This design was run with a modified .lib file in place of the original IHP SG13G2 PDK's. Gate delays, capacitances and power were changed (see the excerpt below), so these are not the results of the original IHP SG13G2. The PDK's .lef, .gds and wire RC files are unchanged.

## src/rtl/bram_tile_ctrl.sv

```systemverilog
// rtl/bram_tile_ctrl.sv - tile sequencer: narrow stream into BRAM port A, wide words out of port B
module bram_tile_ctrl #(
  parameter int A_WIDTH         = 32,
  parameter int B_WIDTH         = 64,
  parameter int A_ADDRESS_WIDTH = 2,
  parameter int B_ADDRESS_WIDTH = 1,
  parameter int TILE_A_WORDS    = 4
) (
  input  logic                       clk,
  input  logic                       rst,
  input  logic                       start,
  output logic                       busy,
  output logic                       done,
  input  logic                       in_valid,
  output logic                       in_ready,
  input  logic [A_WIDTH-1:0]         in_data,
  output logic                       bram_ena,
  output logic                       bram_wea,
  output logic [A_ADDRESS_WIDTH-1:0] bram_addra,
  output logic [A_WIDTH-1:0]         bram_dina,
  output logic                       bram_enb,
  output logic                       bram_web,
  output logic [B_ADDRESS_WIDTH-1:0] bram_addrb,
  input  logic [B_WIDTH-1:0]         bram_doutb,
  output logic                       out_valid,
  input  logic                       out_ready,
  output logic [B_WIDTH-1:0]         out_data
);

  localparam int RATIO        = B_WIDTH / A_WIDTH;
  localparam int TILE_B_WORDS = TILE_A_WORDS / RATIO;

  localparam logic [A_ADDRESS_WIDTH-1:0] WR_LAST = A_ADDRESS_WIDTH'(TILE_A_WORDS - 1);
  localparam logic [B_ADDRESS_WIDTH-1:0] RD_LAST = B_ADDRESS_WIDTH'(TILE_B_WORDS - 1);

  localparam logic [2:0] S_IDLE    = 3'd0;
  localparam logic [2:0] S_LOAD    = 3'd1;
  localparam logic [2:0] S_RD_ADDR = 3'd2;
  localparam logic [2:0] S_RD_DATA = 3'd3;
  localparam logic [2:0] S_OUT     = 3'd4;
  localparam logic [2:0] S_DONE    = 3'd5;

  logic [2:0]                 state;
  logic [A_ADDRESS_WIDTH-1:0] wr_cnt;
  logic [B_ADDRESS_WIDTH-1:0] rd_cnt;
  logic                       wr_fire;
  logic                       rd_fire;

  // out_valid is always high while in OUT, so the downstream handshake is just out_ready there
  assign wr_fire = (state == S_LOAD) && in_valid;
  assign rd_fire = (state == S_OUT) && out_ready;

  assign busy     = (state != S_IDLE);
  assign in_ready = (state == S_LOAD);

  // Port A writes straight through on the upstream handshake; addresses are parked at 0 otherwise
  assign bram_ena   = wr_fire;
  assign bram_wea   = wr_fire;
  assign bram_addra = wr_fire ? wr_cnt : '0;
  assign bram_dina  = wr_fire ? in_data : '0;

  // Port B is read-only and issues exactly one read per wide word
  assign bram_enb   = (state == S_RD_ADDR);
  assign bram_web   = 1'b0;
  assign bram_addrb = (state == S_RD_ADDR) ? rd_cnt : '0;

  // Tile sequencing FSM with registered output stream and done pulse
  always_ff @(posedge clk or posedge rst) begin
    if (rst) begin
      state     <= S_IDLE;
      wr_cnt    <= '0;
      rd_cnt    <= '0;
      out_valid <= 1'b0;
      out_data  <= '0;
      done      <= 1'b0;
    end else begin
      done <= 1'b0;
      case (state)
        S_IDLE: begin
          if (start) begin
            state  <= S_LOAD;
            wr_cnt <= '0;
          end
        end
        S_LOAD: begin
          if (in_valid) begin
            if (wr_cnt == WR_LAST) begin
              state  <= S_RD_ADDR;
              wr_cnt <= '0;
              rd_cnt <= '0;
            end else begin
              wr_cnt <= wr_cnt + 1'b1;
            end
          end
        end
        S_RD_ADDR: begin
          state <= S_RD_DATA;
        end
        S_RD_DATA: begin
          out_data  <= bram_doutb;
          out_valid <= 1'b1;
          state     <= S_OUT;
        end
        S_OUT: begin
          if (rd_fire) begin
            out_valid <= 1'b0;
            if (rd_cnt == RD_LAST) begin
              rd_cnt <= '0;
              done   <= 1'b1;
              state  <= S_DONE;
            end else begin
              rd_cnt <= rd_cnt + 1'b1;
              state  <= S_RD_ADDR;
            end
          end
        end
        S_DONE: begin
          state <= S_IDLE;
        end
        default: begin
          state <= S_IDLE;
        end
      endcase
    end
  end

endmodule

```

## config.mk

```make
export PLATFORM = ihp-sg13g2
export DESIGN_NAME = bram_tile_ctrl
export DESIGN_NICKNAME = d
export VERILOG_FILES = /design/src/rtl/bram_tile_ctrl.sv
export SDC_FILE = /design/constraint.sdc
export NUM_CORES = 1
export LEC_CHECK = 0
export ABC_AREA = 1
export BUFFER_PORTS_ARGS = -buffer_cell sg13g2_buf_2
export CAP_MARGIN = 20
export CORE_ASPECT_RATIO = 1.25
export CORE_MARGIN = 18
export CORE_UTILIZATION = 30
export CTS_BUF_LIST = sg13g2_buf_2
export DETAILED_ROUTE_END_ITERATION = 10
export LIB_FILES = /design/modified/sg13g2_stdcell_typ_1p20V_25C.lib
export PLACE_DENSITY = 0.59
export REMOVE_ABC_BUFFERS = 1
export SLEW_MARGIN = 15
export SYNTH_ARGS = -nofsm -noshare
export SYNTH_HDL_FRONTEND = slang
export SYNTH_SLANG_ARGS = --single-unit
export TNS_END_PERCENT = 100
```

## constraint.sdc

```tcl
create_clock -name clk -period 7 [get_ports clk]
set_input_delay 0.35 -clock clk [delete_from_list [all_inputs] [get_ports clk]]
set_output_delay 0.35 -clock clk [all_outputs]
set_load 0.01 [all_outputs]
```

## ihp-sg13g2_excerpts/config.mk

```make
# From ihp-sg13g2/config.mk (excerpt)
# A value set with ?= is a default, which the design's own settings replace.
export DONT_USE_CELLS += \
sg13g2_lgcp_1 \
sg13g2_sighold \
sg13g2_slgcp_1 \
sg13g2_dfrbp_2
export IO_PLACER_V ?= Metal2
export IO_PLACER_H ?= Metal3
export MIN_ROUTING_LAYER    ?= Metal2
export MAX_ROUTING_LAYER    ?= Metal5
```

## ihp-sg13g2_excerpts/tech.lef

```lef
# From ihp-sg13g2/lef/sg13g2_tech.lef (excerpt)
LAYER Metal2
  TYPE ROUTING ;
  DIRECTION VERTICAL ;
  PITCH 0.48 ;
  WIDTH 0.20 ;
END Metal2
LAYER Metal3
  TYPE ROUTING ;
  DIRECTION HORIZONTAL ;
  PITCH 0.42 ;
  WIDTH 0.20 ;
END Metal3
LAYER Metal4
  TYPE ROUTING ;
  DIRECTION VERTICAL ;
  PITCH 0.48 ;
  WIDTH 0.20 ;
END Metal4
LAYER Metal5
  TYPE ROUTING ;
  DIRECTION HORIZONTAL ;
  PITCH 0.42 ;
  WIDTH 0.20 ;
END Metal5
# From ihp-sg13g2/lef/sg13g2_stdcell.lef (excerpt)
SITE CoreSite
  CLASS CORE ;
  SIZE 0.48 BY 3.78 ;
END CoreSite
```

## ihp-sg13g2_excerpts/setRC.tcl

```tcl
# From ihp-sg13g2/setRC.tcl (excerpt)
# Resistance in kohm and capacitance in pF, per um of wire. Final timing uses extracted values instead.
set_layer_rc -layer Metal2 -resistance 2.53519E-03 -capacitance 1.69121E-04
set_layer_rc -layer Metal3 -resistance 1.54329E-03 -capacitance 1.82832E-04
set_layer_rc -layer Metal4 -resistance 6.31424E-04 -capacitance 1.66454E-04
set_layer_rc -layer Metal5 -resistance 6.84051E-04 -capacitance 8.57431E-05
set_wire_rc -signal -resistance 2.07259E-03 -capacitance 1.73072E-04
set_wire_rc -clock -resistance 2.48603E-03 -capacitance 1.44812E-04
```

## ihp-sg13g2_excerpts/modified/cells.lib

```liberty
/* modified .lib (not the original values) */
/* Excerpt of the modified library that the flow read. It holds, for a selection of cell families,
   the type with the most total area after synthesis (run 1). It also covers part of the worst setup
   path after layout (run 1). Delay tables are given for some arcs of that path, cut to the rows and
   columns near its slews and loads. Further tables are examples, with their first few index points
   only. Other cells, attributes and tables are omitted. */
/* /design/modified/sg13g2_stdcell_typ_1p20V_25C.lib (modified) */
library (sg13g2_stdcell_typ_1p20V_25C) {
  delay_model : table_lookup;
  capacitive_load_unit (1,pf);
  leakage_power_unit : "1pW";
  time_unit : "1ns";
  voltage_unit : "1V";
  input_threshold_pct_fall : 50;
  input_threshold_pct_rise : 50;
  nom_voltage : 1.2;
  output_threshold_pct_fall : 50;
  output_threshold_pct_rise : 50;
  slew_lower_threshold_pct_fall : 20;
  slew_lower_threshold_pct_rise : 20;
  slew_upper_threshold_pct_fall : 80;
  slew_upper_threshold_pct_rise : 80;
  power_lut_template (POWER_7x7ds1) {
    variable_1 : input_transition_time;
    variable_2 : total_output_net_capacitance;
  }
  lu_table_template (TIMING_DELAY_7x7ds1) {
    variable_1 : input_net_transition;
    variable_2 : total_output_net_capacitance;
  }
  power_lut_template (passive_POWER_7x1ds1) {
    variable_1 : input_transition_time;
  }
  cell (sg13g2_a21oi_1) {
    area : 9.072;
    cell_leakage_power : 99.595;
    pin (Y) {
      direction : "output";
      function : "!((A1*A2)+B1)";
      timing () {
        related_pin : "A1";
        timing_sense : negative_unate;
        timing_type : combinational;
        cell_rise (TIMING_DELAY_7x7ds1) {
          index_1 ("0.0186, 0.0966, 0.174");
          index_2 ("0.001, 0.0234");
          values ( \
            "0.0637979, 0.243036", \
            "0.098801, 0.28718", \
            "0.117962, 0.324295" \
          );
        }
      }
    }
    pin (A1) {
      direction : "input";
      capacitance : 0.00313448;
    }
    pin (A2) {
      direction : "input";
      capacitance : 0.00317147;
    }
    pin (B1) {
      direction : "input";
      capacitance : 0.00299342;
    }
  }
  cell (sg13g2_and2_1) {
    area : 9.072;
    cell_leakage_power : 133.482;
    pin (X) {
      direction : "output";
      function : "(A*B)";
      timing () {
        related_pin : "A";
        timing_sense : positive_unate;
        timing_type : combinational;
        cell_rise (TIMING_DELAY_7x7ds1) {
          index_1 ("0.0186, 0.0966");
          index_2 ("0.001, 0.0234");
          values ( \
            "0.102098, 0.208026", \
            "0.15167, 0.259097" \
          );
        }
      }
    }
    pin (A) {
      direction : "input";
      capacitance : 0.00310192;
    }
    pin (B) {
      direction : "input";
      capacitance : 0.00309407;
    }
  }
  cell (sg13g2_buf_1) {
    area : 7.2576;
    pin (X) {
      direction : "output";
      function : "A";
      timing () {
        related_pin : "A";
        timing_sense : positive_unate;
        timing_type : combinational;
        cell_fall (TIMING_DELAY_7x7ds1) {
          index_1 ("0.0186, 0.0966, 0.174");
          index_2 ("0.0234, 0.039, 0.0648");
          values ( \
            "0.149968, 0.198456, 0.278234", \
            "0.197569, 0.246148, 0.32599", \
            "0.227215, 0.275946, 0.356" \
          );
        }
      }
    }
    pin (A) {
      direction : "input";
      capacitance : 0.00298767;
    }
  }
  cell (sg13g2_buf_8) {
    area : 23.5872;
    cell_leakage_power : 526.444;
    pin (X) {
      direction : "output";
      function : "A";
    }
    pin (A) {
      direction : "input";
      capacitance : 0.0113068;
    }
  }
  cell (sg13g2_dfrbpq_1) {
    area : 48.9888;
    cell_leakage_power : 336.941;
    pin (Q) {
      direction : "output";
      function : "IQ";
      timing () {
        related_pin : "CLK";
        timing_sense : non_unate;
        timing_type : rising_edge;
        cell_rise (TIMING_DELAY_7x7ds1) {
          index_1 ("0.0966, 0.174");
          index_2 ("0.0234, 0.039");
          values ( \
            "0.436299, 0.509265", \
            "0.47922, 0.552167" \
          );
        }
      }
    }
    pin (CLK) {
      direction : "input";
      capacitance : 0.00368367;
      internal_power () {
        rise_power (passive_POWER_7x1ds1) {
          index_1 ("0.0186, 0.0966, 0.174");
          values ( \
            "0.00839557, 0.00810198, 0.00812204" \
          );
        }
      }
    }
    pin (D) {
      direction : "input";
      capacitance : 0.00188809;
    }
    pin (RESET_B) {
      direction : "input";
      capacitance : 0.00676526;
    }
    ff (IQ,IQN) {
      clear : "RESET_B'";
      clocked_on : "CLK";
      next_state : "D";
    }
  }
  cell (sg13g2_inv_1) {
    area : 5.4432;
    cell_leakage_power : 39.062;
    pin (Y) {
      direction : "output";
      function : "!(A)";
    }
    pin (A) {
      direction : "input";
      capacitance : 0.00312552;
    }
  }
  cell (sg13g2_inv_2) {
    area : 7.2576;
    pin (Y) {
      direction : "output";
      function : "!(A)";
      timing () {
        related_pin : "A";
        timing_sense : negative_unate;
        timing_type : combinational;
        cell_fall (TIMING_DELAY_7x7ds1) {
          index_1 ("0.174, 0.3294");
          index_2 ("0.001, 0.0468");
          values ( \
            "0.0756135, 0.266094", \
            "0.0949217, 0.355302" \
          );
        }
      }
    }
    pin (A) {
      direction : "input";
      capacitance : 0.00618562;
    }
  }
  cell (sg13g2_mux2_1) {
    area : 18.144;
    cell_leakage_power : 125.633;
    pin (X) {
      direction : "output";
      function : "(!S*A0)+(S*A1)";
      timing () {
        related_pin : "A0";
        timing_sense : positive_unate;
        timing_type : combinational;
        cell_rise (TIMING_DELAY_7x7ds1) {
          index_1 ("0.0186, 0.0966, 0.174");
          index_2 ("0.001, 0.0234");
          values ( \
            "0.138417, 0.262146", \
            "0.200638, 0.32495", \
            "0.242979, 0.368855" \
          );
        }
      }
      internal_power () {
        related_pin : "S";
        rise_power (POWER_7x7ds1) {
          index_1 ("0.0186, 0.0966");
          index_2 ("0.001, 0.0234");
          values ( \
            "0.0100752, 0.0104977", \
            "0.00997383, 0.0103749" \
          );
        }
      }
    }
    pin (A0) {
      direction : "input";
      capacitance : 0.00330885;
    }
    pin (A1) {
      direction : "input";
      capacitance : 0.00343269;
    }
    pin (S) {
      direction : "input";
      capacitance : 0.00600987;
    }
  }
  cell (sg13g2_nand2b_1) {
    area : 9.072;
    cell_leakage_power : 126.046;
    pin (Y) {
      direction : "output";
      function : "!(!A_N*B)";
      timing () {
        related_pin : "A_N";
        timing_sense : positive_unate;
        timing_type : combinational;
        cell_rise (TIMING_DELAY_7x7ds1) {
          index_1 ("0.0186, 0.0966, 0.174");
          index_2 ("0.001, 0.0234");
          values ( \
            "0.0750095, 0.169291", \
            "0.123035, 0.218138", \
            "0.153324, 0.249297" \
          );
        }
      }
    }
    pin (A_N) {
      direction : "input";
      capacitance : 0.00322874;
    }
    pin (B) {
      direction : "input";
      capacitance : 0.00435653;
    }
  }
  cell (sg13g2_nor2_1) {
    area : 7.2576;
    pin (Y) {
      direction : "output";
      function : "!(A+B)";
      timing () {
        related_pin : "B";
        timing_sense : negative_unate;
        timing_type : combinational;
        cell_rise (TIMING_DELAY_7x7ds1) {
          index_1 ("0.0186, 0.0966");
          index_2 ("0.001, 0.0234");
          values ( \
            "0.0435958, 0.206497", \
            "0.0717315, 0.249921" \
          );
        }
      }
    }
    pin (A) {
      direction : "input";
      capacitance : 0.00294946;
    }
    pin (B) {
      direction : "input";
      capacitance : 0.00283149;
    }
  }
  cell (sg13g2_nor2b_1) {
    area : 9.072;
    cell_leakage_power : 88.5754;
    pin (Y) {
      direction : "output";
      function : "!(A+!B_N)";
      internal_power () {
        related_pin : "B_N";
        rise_power (POWER_7x7ds1) {
          index_1 ("0.0186, 0.0966");
          index_2 ("0.001, 0.0234");
          values ( \
            "0.00279414, 0.00290125", \
            "0.00273034, 0.00286744" \
          );
        }
      }
    }
    pin (A) {
      direction : "input";
      capacitance : 0.00283578;
    }
    pin (B_N) {
      direction : "input";
      capacitance : 0.00219795;
    }
  }
  cell (sg13g2_or3_1) {
    area : 12.7008;
    cell_leakage_power : 60.9615;
    pin (X) {
      direction : "output";
      function : "(A+B+C)";
      timing () {
        related_pin : "C";
        timing_sense : positive_unate;
        timing_type : combinational;
        cell_fall (TIMING_DELAY_7x7ds1) {
          index_1 ("0.0186, 0.0966, 0.174");
          index_2 ("0.001, 0.0234");
          values ( \
            "0.109261, 0.181739", \
            "0.137066, 0.210176", \
            "0.159434, 0.233812" \
          );
        }
      }
    }
    pin (A) {
      direction : "input";
      capacitance : 0.00243858;
    }
    pin (B) {
      direction : "input";
      capacitance : 0.00237597;
    }
    pin (C) {
      direction : "input";
      capacitance : 0.0022589;
    }
  }
  cell (sg13g2_tielo) {
    area : 7.2576;
    cell_leakage_power : 52.6417;
    pin (L_LO) {
      direction : "output";
      function : "0";
    }
  }
}
```

The following results are with the modified .lib, not the original.
Word-level counts from Yosys, hierarchy flattened
Cells that the tools add are included.

storage, ports and cells
  word-level logic and storage cells = 51
  register bits after elaboration = 72
  bits of input ports = 101
  output and inout port bits = 107

cells by class
  add/sub/neg operators = 2
  muxes and demuxes = 23
  reductions and logical operators = 11
  equality and inequality tests = 9

operators by type and width
  operator             number
  $mux 32              1
  $mux 3               5
  $pmux 3 s5           1
  $mux 1               9
  $mux 2               4
  $reduce_and 4->1     2
  $eq 3x2->1 const B   2
  $ne 2x2->1 const B   3
  $reduce_bool 2->1    3
  $pmux 1 s2           2
  $pmux 2 s2           1
  $eq 3x1->1 const B   1
  $eq 3x3->1 const B   1
  $logic_not 3->1      1
  $reduce_and 3->1     1
  $reduce_bool 3->1    1
  $add 2x1->2 const B  1
  $eq 2x2->1 const B   1
  $logic_and 1x1->1    2
  $ne 2x1->1 const B   1
  $reduce_and 2->1     1
  $add 1x1->1 const B  1

Logic depth before layout (Yosys ltp)
Gate-level depths: netlist (run 1).

  depth after elaboration = 4
  mapped depth = 7
  mapped depth without buffers = 7

Worst setup path before layout (run 1)
Ideal clock, no wire load.

  path kind = flip-flop to output port
  from = reg state[0]
  to = out bram_dina[10]
  path slack = 5245 ps
  stages on the path, launching flop included = 7
  data arrival time = 1405 ps
  required time = 6650 ps
  cell sequence = dfrbpq_1 > inv_2 > or3_1 > nor2_1 > inv_2 > buf_2 > nor2b_1

between the ends
  longest elaborated chain between the ends = 3

RTL lines
  what                    line  RTL
  start, declared         43    logic [2:0] state;
  start signal, assigned  70    state <= S_IDLE;
  start signal, assigned  81    state <= S_LOAD;
  start signal, assigned  88    state <= S_RD_ADDR;
  $eq 3x1->1              50    assign wr_fire = (state == S_LOAD) && in_valid;
  $logic_and 1x1->1       50
  via bram_ena            17    output logic bram_ena,
  $mux 32                 60    assign bram_dina = wr_fire ? in_data : '0;
  end, declared           20    output logic [A_WIDTH-1:0] bram_dina,

The timed path passes the listed nets, and every way through them passes these cells.

Worst setup path in the final report (run 1)
  from = reg state[0]
  to = out bram_dina[14]

between the ends
  longest elaborated chain between the ends = 3

RTL lines
  what               line
  $eq 3x1->1         50
  $logic_and 1x1->1  50
  $mux 32            60

No other way between the ends.

Use of the excerpt's cells after synthesis (run 1)
cells by type
  library cell     number  total area (sq um)
  dfrbpq_1         72      3527.2
  mux2_1           64      1161.2
  nor2b_1          38      344.7
  buf_8            5       117.9
  nor2_1           15      108.9
  inv_1            8       43.5
  a21oi_1          4       36.3
  or3_1            2       25.4
  nand2b_1         2       18.1
  buf_1            2       14.5
  inv_2            2       14.5
  and2_1           1       9.1
  tielo            1       7.3
  other types (7)  19      183.2
  total            235     5611.9

Slew, load and delay along the final worst setup path (run 1)
Extracted parasitics: loads include the wires, and delays are computed at the effective capacitance, not at the whole load.

launch
  path kind = flip-flop to output port
  launch clock arrival = 0.5305 ns

arcs
  library cell  timing arc  edge in and out  wire delay to the input (ns)  input transition (ns)  load capacitance (pF)  cell delay (ns)  output arrival (ns)
  dfrbpq_1      CLK -> Q    rise -> rise     0.0000                        0.1053                 0.0307                 0.4752           1.0056
  inv_2         A -> Y      rise -> fall     0.0002                        0.2184                 0.0178                 0.1580           1.1638
  or3_1         C -> X      fall -> fall     0.0002                        0.1159                 0.0106                 0.1740           1.3380
  nor2_1        B -> Y      fall -> rise     0.0001                        0.0552                 0.0205                 0.2049           1.5430
  inv_2         A -> Y      rise -> fall     0.0002                        0.2269                 0.0259                 0.1984           1.7416
  buf_1         A -> X      fall -> fall     0.0002                        0.1518                 0.0307                 0.2411           1.9828
  buf_1         A -> X      fall -> fall     0.0005                        0.1412                 0.0300                 0.2350           2.2183
  buf_1         A -> X      fall -> fall     0.0002                        0.1380                 0.0319                 0.2398           2.4583
  buf_1         A -> X      fall -> fall     0.0005                        0.1463                 0.0300                 0.2370           2.6958
  nor2b_1       A -> Y      fall -> rise     0.0004                        0.1384                 0.0057                 0.1205           2.8167
  buf_2         A -> X      rise -> rise     0.0001                        0.1020                 0.0127                 0.1576           2.9744

at the end point
  data arrival time = 2.9746 ns
  required time = 6.6500 ns
  path slack = 3.6754 ns

The following results are with the modified .lib, not the original.
==> metrics, run 1 <==
reg2reg path depth=7; clk buf depth=2; Crit path required time=6.65 ns; DRT Pass-1 Iters=4; failing checks=fanout limit; Synth Register Bits=approximately 70; die area=~0.03 sq mm; number of nets in the layout=572; crit path DAT=2.97 ns; post-CTS resize count=0; vias per cell=5.082; fmax=300.8 MHz; Routed WL=~14000 um; CTS H-tree lvls=4; Syn. warnings=1; unrepaired setup endpoints after global routing=no; first-pass GRT wire length=20690 um; post-detail-place hpwl=11920 um; Die X=158.3 um; CTS Buf Count=17; multi-input combinational cell area=~0.0018 sq mm; hold wc startpoint=bram_doutb[26]; total of max-cap violations=0; Mapped Area=0.005612 sq mm; Metal4 wire len=70 um; postcts setup bufs=0; slew margin rel.=0.8279; wl on Metal2=between 7000 and 8000 um; DR iter-0 viols=79; Post-CTS Hold Fix Bufs=0; run status=complete, but fails checks; Initial Util=0.3044; Worst Setup SP=state[0]; FF/Latch Area=0.003527 sq mm; Yosys cell types=20; Clock Latency Late Sink=0.53 ns; number of well taps=0; Yosys top cell area share=0.6285; IO Pins=208; worst r2r src=state[0]; Fin. Hold Viols=0; pin count of the biggest net entering global routing=17; Layout Skew=between 0.01 and 0.015 ns; leakage power=around 630 nW; CTS clk-pin slew, worst paths=around 0.11 ns; Metal3 WL=6930 um; Synth area leader=dfrbpq_1; sequential fraction of the synthesis area=0.6285; CTS tree=done; Final GP Congestion=approximately 0.63; Setup TNS Final=0 ns; Port Buffers=206; ant diodes=0; Worst R2R Setup Slack=3.89 ns; DRC violations left=0; PD cells=179.3 mW/mm^2; initial antenna violation count=0; placed cell count=between 400 and 500; most common cell after layout, fill and taps aside=buf_2; hold path cells=2; CP Launch Type=flip-flop; crit share post-route=0.4749; Syn Area/Cell=23.88 sq um; root buf cell=buf_2; Slew Viols, Final=0; FF-to-FF End=out_data[52]; drt wl/cell=29.48 um; worst hold path type=input pin to flip-flop; gr usage total=0.06325; Hold Path End=out_data[26]; Slew @ Worst Pin=0.4314 ns; Non-Filler Instances=477; DR vias=around 2.4k; commonest non-fill, non-tap cells in the layout=buf_2, dfrbpq_1, mux2_1, nor2b_1, buf_1; Layout area overhead=37.15%; share of layout cells above drive strength 1=0.4906; vias in the first global route=2776; ANT nets after route=0; Crit Path Class=flip-flop to output pin; VDD IR-drop max=2.016 mV; Die Y=188.9 um; Core Rows=40; synth top area cells=dfrbpq_1, mux2_1, nor2b_1; pins over their fanout limit=1; Final min period=3.325 ns; Worst Setup End Kind=output pin; FILL cells=1138; # setup viols final=0; clk sink count=72; Core Area=0.01843 sq mm; synthesized instance count=235; gr ovfl total=0; CP Max Fanout=8
-- area by class of cell --
type	count	area share
clock buffer	25	0.02947
tie	1	0.0009430
inverter	10	0.007544
timing repair buffer	229	0.2645
sequential	72	0.4583
multi-input combinational	140	0.2393
-- where the power goes --
group	switching, mW	total [mW]	internal (mW)
Combinational	0.231	0.500	0.269
Clock	0.110	0.171	0.0604
Sequential	0.0804	0.708	0.628
Total	0.422	1.38	0.957
-- cell families (layout without fill, tap and decap cells) --
family                 Yosys count  count (layout)  share of synthesized area
flip-flops                      72              72                     0.6285
AND/OR/NAND/NOR                 71              71                     0.1128
multiplexers                    64              64                     0.2069
buffers and inverters           22             264                    0.04203
AO/OA/AOI/OAI                    5               5                   0.008399
other                            1               1                   0.001293
-- registers in the layout, indices dropped and copies added (netlist names) --
name,flops
state,3
out_valid,1
wr_cnt,2
done,1
rd_cnt,1
out_data,64
-- metrics by stage --
| stage | cell area [sq um] | util | hold WS (ns) | setup slack [ns] | power, mW |
|---|---|---|---|---|---|
| final | 7697 | 0.4175 | 0.1297 | 3.675 | 1.380 |
| after global routing | 7697 | 0.4175 | 0.03324 | 3.334 | 1.464 |
| after global placement | 7470 | 0.4052 | 0.4995 | 4.005 | 1.224 |
| after detailed placement | 7470 | 0.4052 | 0.5203 | 3.848 | 1.230 |
| after floorplan | 5434 | - | 0.4723 | 3.098 | 1.026 |
| after CTS | 7697 | 0.4175 | 0.07868 | 3.645 | 1.399 |
-- routing by layer --
layer   vias up  track usage  share of wire
Metal1     1316            -              -
Metal2     1085       0.1466           0.50
Metal3       23       0.1093           0.49
Metal4        0            0         0.0050
Metal5        -            0              0
-- how the worst max path moves through the flow --
| stage | endpoint | cells past startpoint |
|---|---|---|
| CTS | bram_dina[14] | 10 |
| finish | bram_dina[14] | 10 |
| floorplan | done | 1 |
| global route | bram_dina[14] | 10 |
| detailed placement | out_data[52] | 7 |
| global placement | out_data[52] | 7 |
-- critical path: stages, from the launching register on --
cell,delay [ns]
dfrbpq_1,0.48
inv_2,0.16
or3_1,0.17
nor2_1,0.20
inv_2,0.20
buf_1,0.24
buf_1,0.23
buf_1,0.24
buf_1,0.24
nor2b_1,0.12
buf_2,0.16
-- cell usage after synthesis (all sizes together) --
cell type  instances
buf               12
a21oi              4
or2                1
a22oi              1
nor2              15
tielo              1
or3                2
inv               10
dfrbpq            72
and2               1
nor4               2
nor3               9
nor2b             38
nand2              1
nand2b             2
mux2              64
No activity file was read; power rests on OpenSTA's default activity.
==> run 2: changes to the inputs <==
- ABC_AREA: 1 -> 0
- PLACE_DENSITY: 0.59 -> 0.61
- clock period: 7 -> 2.93 ns (I/O delays scaled with it)
The following results are with the modified .lib, not the original.
==> metrics, run 2 <==
run status=complete, but fails checks; failing checks=fanout limit; ant diodes=0 (unchanged); DRC violations left=0 (unchanged); Non-Filler Instances=544 (+14%); gr ovfl total=0 (unchanged); CTS tree=done; Yosys cell types=25 (+25%); Finished Cell Area=0.008843 sq mm (+15%); CTS Buf Count=17 (unchanged); placed cell count=453 (+0.22%); Fin. Hold Viols=0 (unchanged); Mapped Area=0.005623 sq mm (+0.19%); fmax=384.6 MHz; Slew @ Worst Pin=0.4758 ns (+0.04438 ns); Port Buffers=206 (unchanged); Synth area leader=dfrbpq_1; worst setup margin=0.3301 ns (-3.345 ns); Worst Setup End Kind=output pin; DR iter-0 viols=118 (+49%); Crit path required time=2.78 ns (-3.87 ns); Yosys top cell area share=0.6273 (-0.001213); number of nets in the layout=639 (+12%); CP Launch Type=flip-flop; vias in the first global route=2942 (+6.0%); PD cells=377.7 mW/mm^2 (+110%); synthesized instance count=231 (-1.7%); total power=3.340 mW (+140%); Synth Register Bits=72 (unchanged); Commonest cells post-synth=dfrbpq_1, mux2_1, and2_1; Layout Skew=0.01277 ns (-0.001299 ns); Reg power frac=0.502 (-0.012); prevailing post-synth register cell=dfrbpq_1; Syn Area/Cell=24.34 sq um (+1.9%); top flop regs=out_data: 64 flops, state: 3 flops, wr_cnt: 2 flops; pins over their fanout limit=1 (unchanged); Final min period=2.600 ns; synth top area cells=dfrbpq_1, mux2_1, and2_1; combinational share of power=0.374 (+0.012); FF/Latch Area=0.003529 sq mm (about the same); Sw Share=0.3076 (+0.001787); Die X=158.5 um (about the same); drt wl/cell=27.82 um (-5.7%); max reg flops=64 (unchanged); clk sink count=72 (unchanged); share of layout cells above drive strength 1=0.4430 (-0.04755); pin count of the biggest net entering global routing=17 (unchanged); Routed WL=15130 um (+7.6%); unrepaired setup endpoints after global routing=no; most common cell in the netlist=dfrbpq_1; Slew Viols, Final=0 (unchanged); placed inst area=0.007535 sq mm (+0.87%); crit path DAT=2.45 ns (-0.52 ns); number of well taps=0 (unchanged); Final GP Congestion=0.6112 (-2.5%); VDD IR-drop max=2.710 mV (+34%); total of max-cap violations=0 (unchanged); Syn. warnings=1 (unchanged); FILL cells=1056 (-7.2%); IO Pins=208 (unchanged); CTS H-tree lvls=4 (unchanged); ANT nets after route=0 (unchanged); Top reg by flops=out_data; Core Area=0.01843 sq mm (unchanged); leakage power=586.2 nW (-6.9%); dpl ws=0.7636 ns (-3.085 ns); DRT Pass-1 Iters=4 (unchanged); root buf cell=buf_2; clk buf depth=2 (unchanged); Initial Util=0.3050 (+0.0005906); Clock Latency Late Sink=0.54 ns (about the same); worst hold path type=input pin to flip-flop; first-pass GRT wire length=22440 um (+8.5%); DR vias=2700 (+11%); sequential fraction of the synthesis area=0.6273 (-0.001213); initial antenna violation count=0 (unchanged); Crit Path Class=flip-flop to output pin; Final Core Density=0.4797 (+0.06220); crit share post-route=0.8874; P_sw=1.027 mW (+140%); slew margin rel.=0.8102 (-0.01770); Die Y=189.1 um (about the same); vias per cell=4.963 (-2.3%); most common cell after layout, fill and taps aside=buf_2; Core Rows=40 (unchanged); hold_ws=0.07314 ns (-0.05657 ns); gr usage total=0.06819 (+0.004935); die area=0.02996 sq mm (+0.16%); internal power=2.312 mW (+140%); CTS clk-pin slew, worst paths=0.10 ns (about the same); Setup TNS Final=0 ns (unchanged); multi-input combinational cell area=0.001860 sq mm (+0.99%); commonest non-fill, non-tap cells in the layout=buf_2, dfrbpq_1, dlygate4sd3_1, mux2_1, and2_1; # setup viols final=0 (unchanged); CP Max Fanout=8 (unchanged); Layout area overhead=57.28%; clock power share=0.124 (about the same); post-detail-place hpwl=11600 um (-2.7%)
run 2: critical path, cell delays in order (launching register included):
cell and delay [ns]:
dfrbpq_1 0.35, buf_1 0.20, nor2b_1 0.14, and3_2 0.35, buf_1 0.26, buf_1 0.27
and2_1 0.22, buf_2 0.13
run 2: power by group through the flow:
stage | Sequential [mW] | Clock, mW | Combinational [mW]
2_1_floorplan | 1.76 | 0 | 0.707
3_3_place_gp | 1.69 | 0 | 1.19
3_5_place_dp | 1.70 | 0 | 1.20
4_1_cts | 1.68 | 0.430 | 1.26
5_1_grt | 1.72 | 0.476 | 1.35
6_report | 1.68 | 0.413 | 1.25
run 2: path summary, 6_finish.rpt:
path | depth (start not counted) | end | startpoint | slack (ns)
setup / recovery | 7 | bram_dina[8] | state[1] | 0.33
hold / removal | 4 | wr_cnt[0] | start | 0.07
setup reg to reg | 5 | out_data[8] | state[2] | 0.83
hold reg to reg | 2 | out_valid | out_valid | 0.60
max in group asynchronous | 4 | out_data[10] | rst | 1.86
min in group asynchronous | 2 | out_data[39] | rst | 0.44
run 2: area by class of cell:
class,instances,area share
clock buffer,25,0.02565
tie,1,0.0008207
sequential,72,0.3991
timing repair buffer,302,0.3609
inverter,5,0.003283
multi-input combinational,139,0.2103
run 2: per-layer routing:
layer | vias to the layer above | wire length (um) | global-route usage
Metal3 | 22 | 6131 | 0.1003
Metal2 | 1220 | 8929 | 0.1830
Metal5 | - | 0 | 0
Metal1 | 1458 | - | -
Metal4 | 0 | 70 | 0
run 2: cells by family after synthesis:
kind of cell,share of synthesized area
buffers and inverters,0.04066
AOI/OAI and AO/OA,0.02161
muxes,0.2065
other,0.001291
DFF,0.6273
and+or+nand+nor,0.1026
run 2: timing repair:
item | CTS | global route
endpoints found under the setup margin | 0 | 14
setup buffers | 0 | 0
hold buffers | 66 | 0
endpoints found under the hold margin | 67 | 0
resized for setup | 0 | 3
==> run 3: changes to the inputs <==
- ABC_AREA: 0 -> 1
The following results are with the modified .lib, not the original.
==> metrics, run 3 (synthesis results as in run 1) <==
Top reg by flops=out_data; # setup viols final=0 (unchanged); VDD IR-drop max=6.443 mV (+140%); run status=complete, but fails checks; dpl ws=0.8895 ns (+0.1259 ns); die area=0.02991 sq mm (-0.15%); number of well taps=0 (unchanged); Final min period=2.587 ns (-0.01329 ns); commonest non-fill, non-tap cells in the layout=buf_2, dfrbpq_1, dlygate4sd3_1, mux2_1, nor2b_1; root buf cell=buf_2; ant diodes=0 (unchanged); Worst Setup End Kind=output pin; postcts setup bufs=0 (unchanged); reg2reg path depth=5 (unchanged); CTS clk-pin slew, worst paths=0.11 ns (about the same); DRT Pass-1 Iters=4 (unchanged); hold path cells=5 (+1); DR vias=2758 (+2.1%); unrepaired setup endpoints after global routing=no; wl on Metal2=7829 um (-12%); PD cells=383.4 mW/mm^2 (+1.5%); top flop regs=out_data: 64 flops, state: 3 flops, wr_cnt: 2 flops; ANT nets after route=0 (unchanged); CTS tree=done; CTS Buf Count=17 (unchanged); most common cell after layout, fill and taps aside=buf_2; Layout area overhead=56.64%; total of max-cap violations=0 (unchanged); vias in the first global route=3004 (+2.1%); Layout Skew=0.01223 ns (-0.0005344 ns); Metal3 WL=7566 um (+23%); P_sw=1.040 mW (+1.3%); Reg power frac=0.503 (about the same); Slew @ Worst Pin=0.4057 ns (-0.07015 ns); Final Core Density=0.4769 (-0.002854); clk buf depth=2 (unchanged); number of nets in the layout=641 (+0.31%); Cell Chain, Critical Path=inv_2, or3_1, nor2_1, inv_2, buf_1, buf_1, nor2b_1, buf_2; Crit-path slowest cell=dfrbpq_2; initial antenna violation count=0 (unchanged); crit share post-route=0.8828 (-0.004535); post-detail-place hpwl=11860 um (+2.3%); CP bufs+invs=5 (+1); clock power share=0.121 (-0.003); Metal4 wire len=202 um (+190%); Fin. Hold Viols=0 (unchanged); pins over their fanout limit=1 (unchanged); leakage power=588.7 nW (+0.43%); first-pass GRT wire length=22710 um (+1.2%); Core Rows=40 (unchanged); Clock Latency Late Sink=0.53 ns (about the same); Slew Viols, Final=0 (unchanged); drt wl/cell=28.57 um (+2.7%); worst setup margin=0.3433 ns (+0.01329 ns); combinational share of power=0.376 (+0.002); Crit Path Class=flip-flop to output pin; Crit path required time=2.78 ns (about the same); IO Pins=208 (unchanged); Sw Share=0.3087 (+0.001070); fmax=386.6 MHz (+0.51%); failing checks=fanout limit; placed inst area=0.007501 sq mm (-0.46%); gr ovfl total=0 (unchanged); Final GP Congestion=0.6238 (+2.1%); pin count of the biggest net entering global routing=17 (unchanged); vias per cell=5.051 (+1.8%); Routed WL=15600 um (+3.1%); Die X=158.3 um (about the same); Initial Util=0.3044 (-0.0005906); slew margin rel.=0.8382 (+0.02798); worst hold path type=input pin to flip-flop; DR iter-0 viols=103 (-13%); Critical Path Max Stage Delay=0.43 ns (+0.08 ns); CP top delay family=buffers and inverters; top sig layer=Metal4; internal power=2.329 mW (+0.76%); CP Max Fanout=8 (unchanged); DRC violations left=0 (unchanged); share of layout cells above drive strength 1=0.4322 (-0.01078); Finished Cell Area=0.008791 sq mm (-0.60%); CP Launch Type=flip-flop; CTS H-tree lvls=4 (unchanged); Levels on crit path=8 (+1); clk sink count=72 (unchanged); max reg flops=64 (unchanged); gr usage total=0.06942 (+0.001228); Core Area=0.01843 sq mm (unchanged); crit path DAT=2.44 ns (about the same); Die Y=188.9 um (about the same); Port Buffers=206 (unchanged)
==> run 3: cell count changes in the layout (fill, tap and decap cells not counted), moves of 2 or more <==
| cell | change |
|---|---|
| o21ai_1 | -6 |
| nor2b_1 | +34 |
| buf_1 | +3 |
| a21oi_1 | +2 |
| inv_1 | +4 |
| nor4_1 | +2 |
| nand2_1 | -3 |
| nor2_1 | +11 |
| and3_1 | -2 |
| and2_1 | -36 |
| nor3_1 | +7 |
| nand3_1 | -5 |
| buf_2 | -5 |
==> run 3: final timing paths <==
path                       startpoint           end  slack, ns
max                          state[0]  bram_dina[2]       0.34
max reg2reg                  state[1]  out_data[27]       0.81
min                             start     wr_cnt[1]       0.06
max in group asynchronous         rst  out_data[62]       1.72
min in group asynchronous         rst   out_data[3]       0.35
min reg2reg                 wr_cnt[1]     wr_cnt[1]       0.55
==> run 3: routing by layer <==
layer   vias to the layer above  track usage
Metal5                        -            0
Metal4                        0            0
Metal3                       21       0.1188
Metal2                     1270       0.1623
Metal1                     1467            -
==> run 3: worst reg2reg max path, stage delays in order (launching register included) <==
cell,delay [ns]
dfrbpq_1,0.47
inv_1,0.18
nor3_2,0.13
buf_1,0.28
buf_1,0.41
mux2_1,0.44
==> run 3: final cells by class <==
type / instances / area [sq um]
fill: 1052 / 9644
sequential: 72 / 3529
timing repair buffer: 298 / 3128
multi-input combinational: 140 / 1842
clock buffer: 25 / 226.8
inverter: 10 / 58.06
tie: 1 / 7.258
==> run 3: power groups by stage <==
stage	registers, mW	clock network [mW]	logic, mW
3_5_place_dp	1.72	0	1.22
4_1_cts	1.69	0.424	1.27
2_1_floorplan	1.77	0	0.676
3_3_place_gp	1.71	0	1.21
6_report	1.70	0.409	1.27
5_1_grt	1.73	0.464	1.38
==> run 3: timing repair <==
item | 4_1_cts | 5_1_grt
gates resized for setup | 0 | 1
hold buffers | 65 | 0
endpoints found under the setup margin | 0 | 14
endpoints found under the hold margin | 65 | 0
==> run 3: through the flow <==
stage | cells | hold slack [ns] | TNS, ns | total power [mW]
after floorplan | 223 | 0.3822 | -111.65 | 2.451
after global placement | 456 | 0.4780 | 0 | 2.920
after detailed placement | 456 | 0.4774 | 0 | 2.938
after CTS | 546 | 0.01225 | 0 | 3.393
after global routing | 546 | 0.01685 | 0 | 3.573
final | 546 | 0.05861 | 0 | 3.370
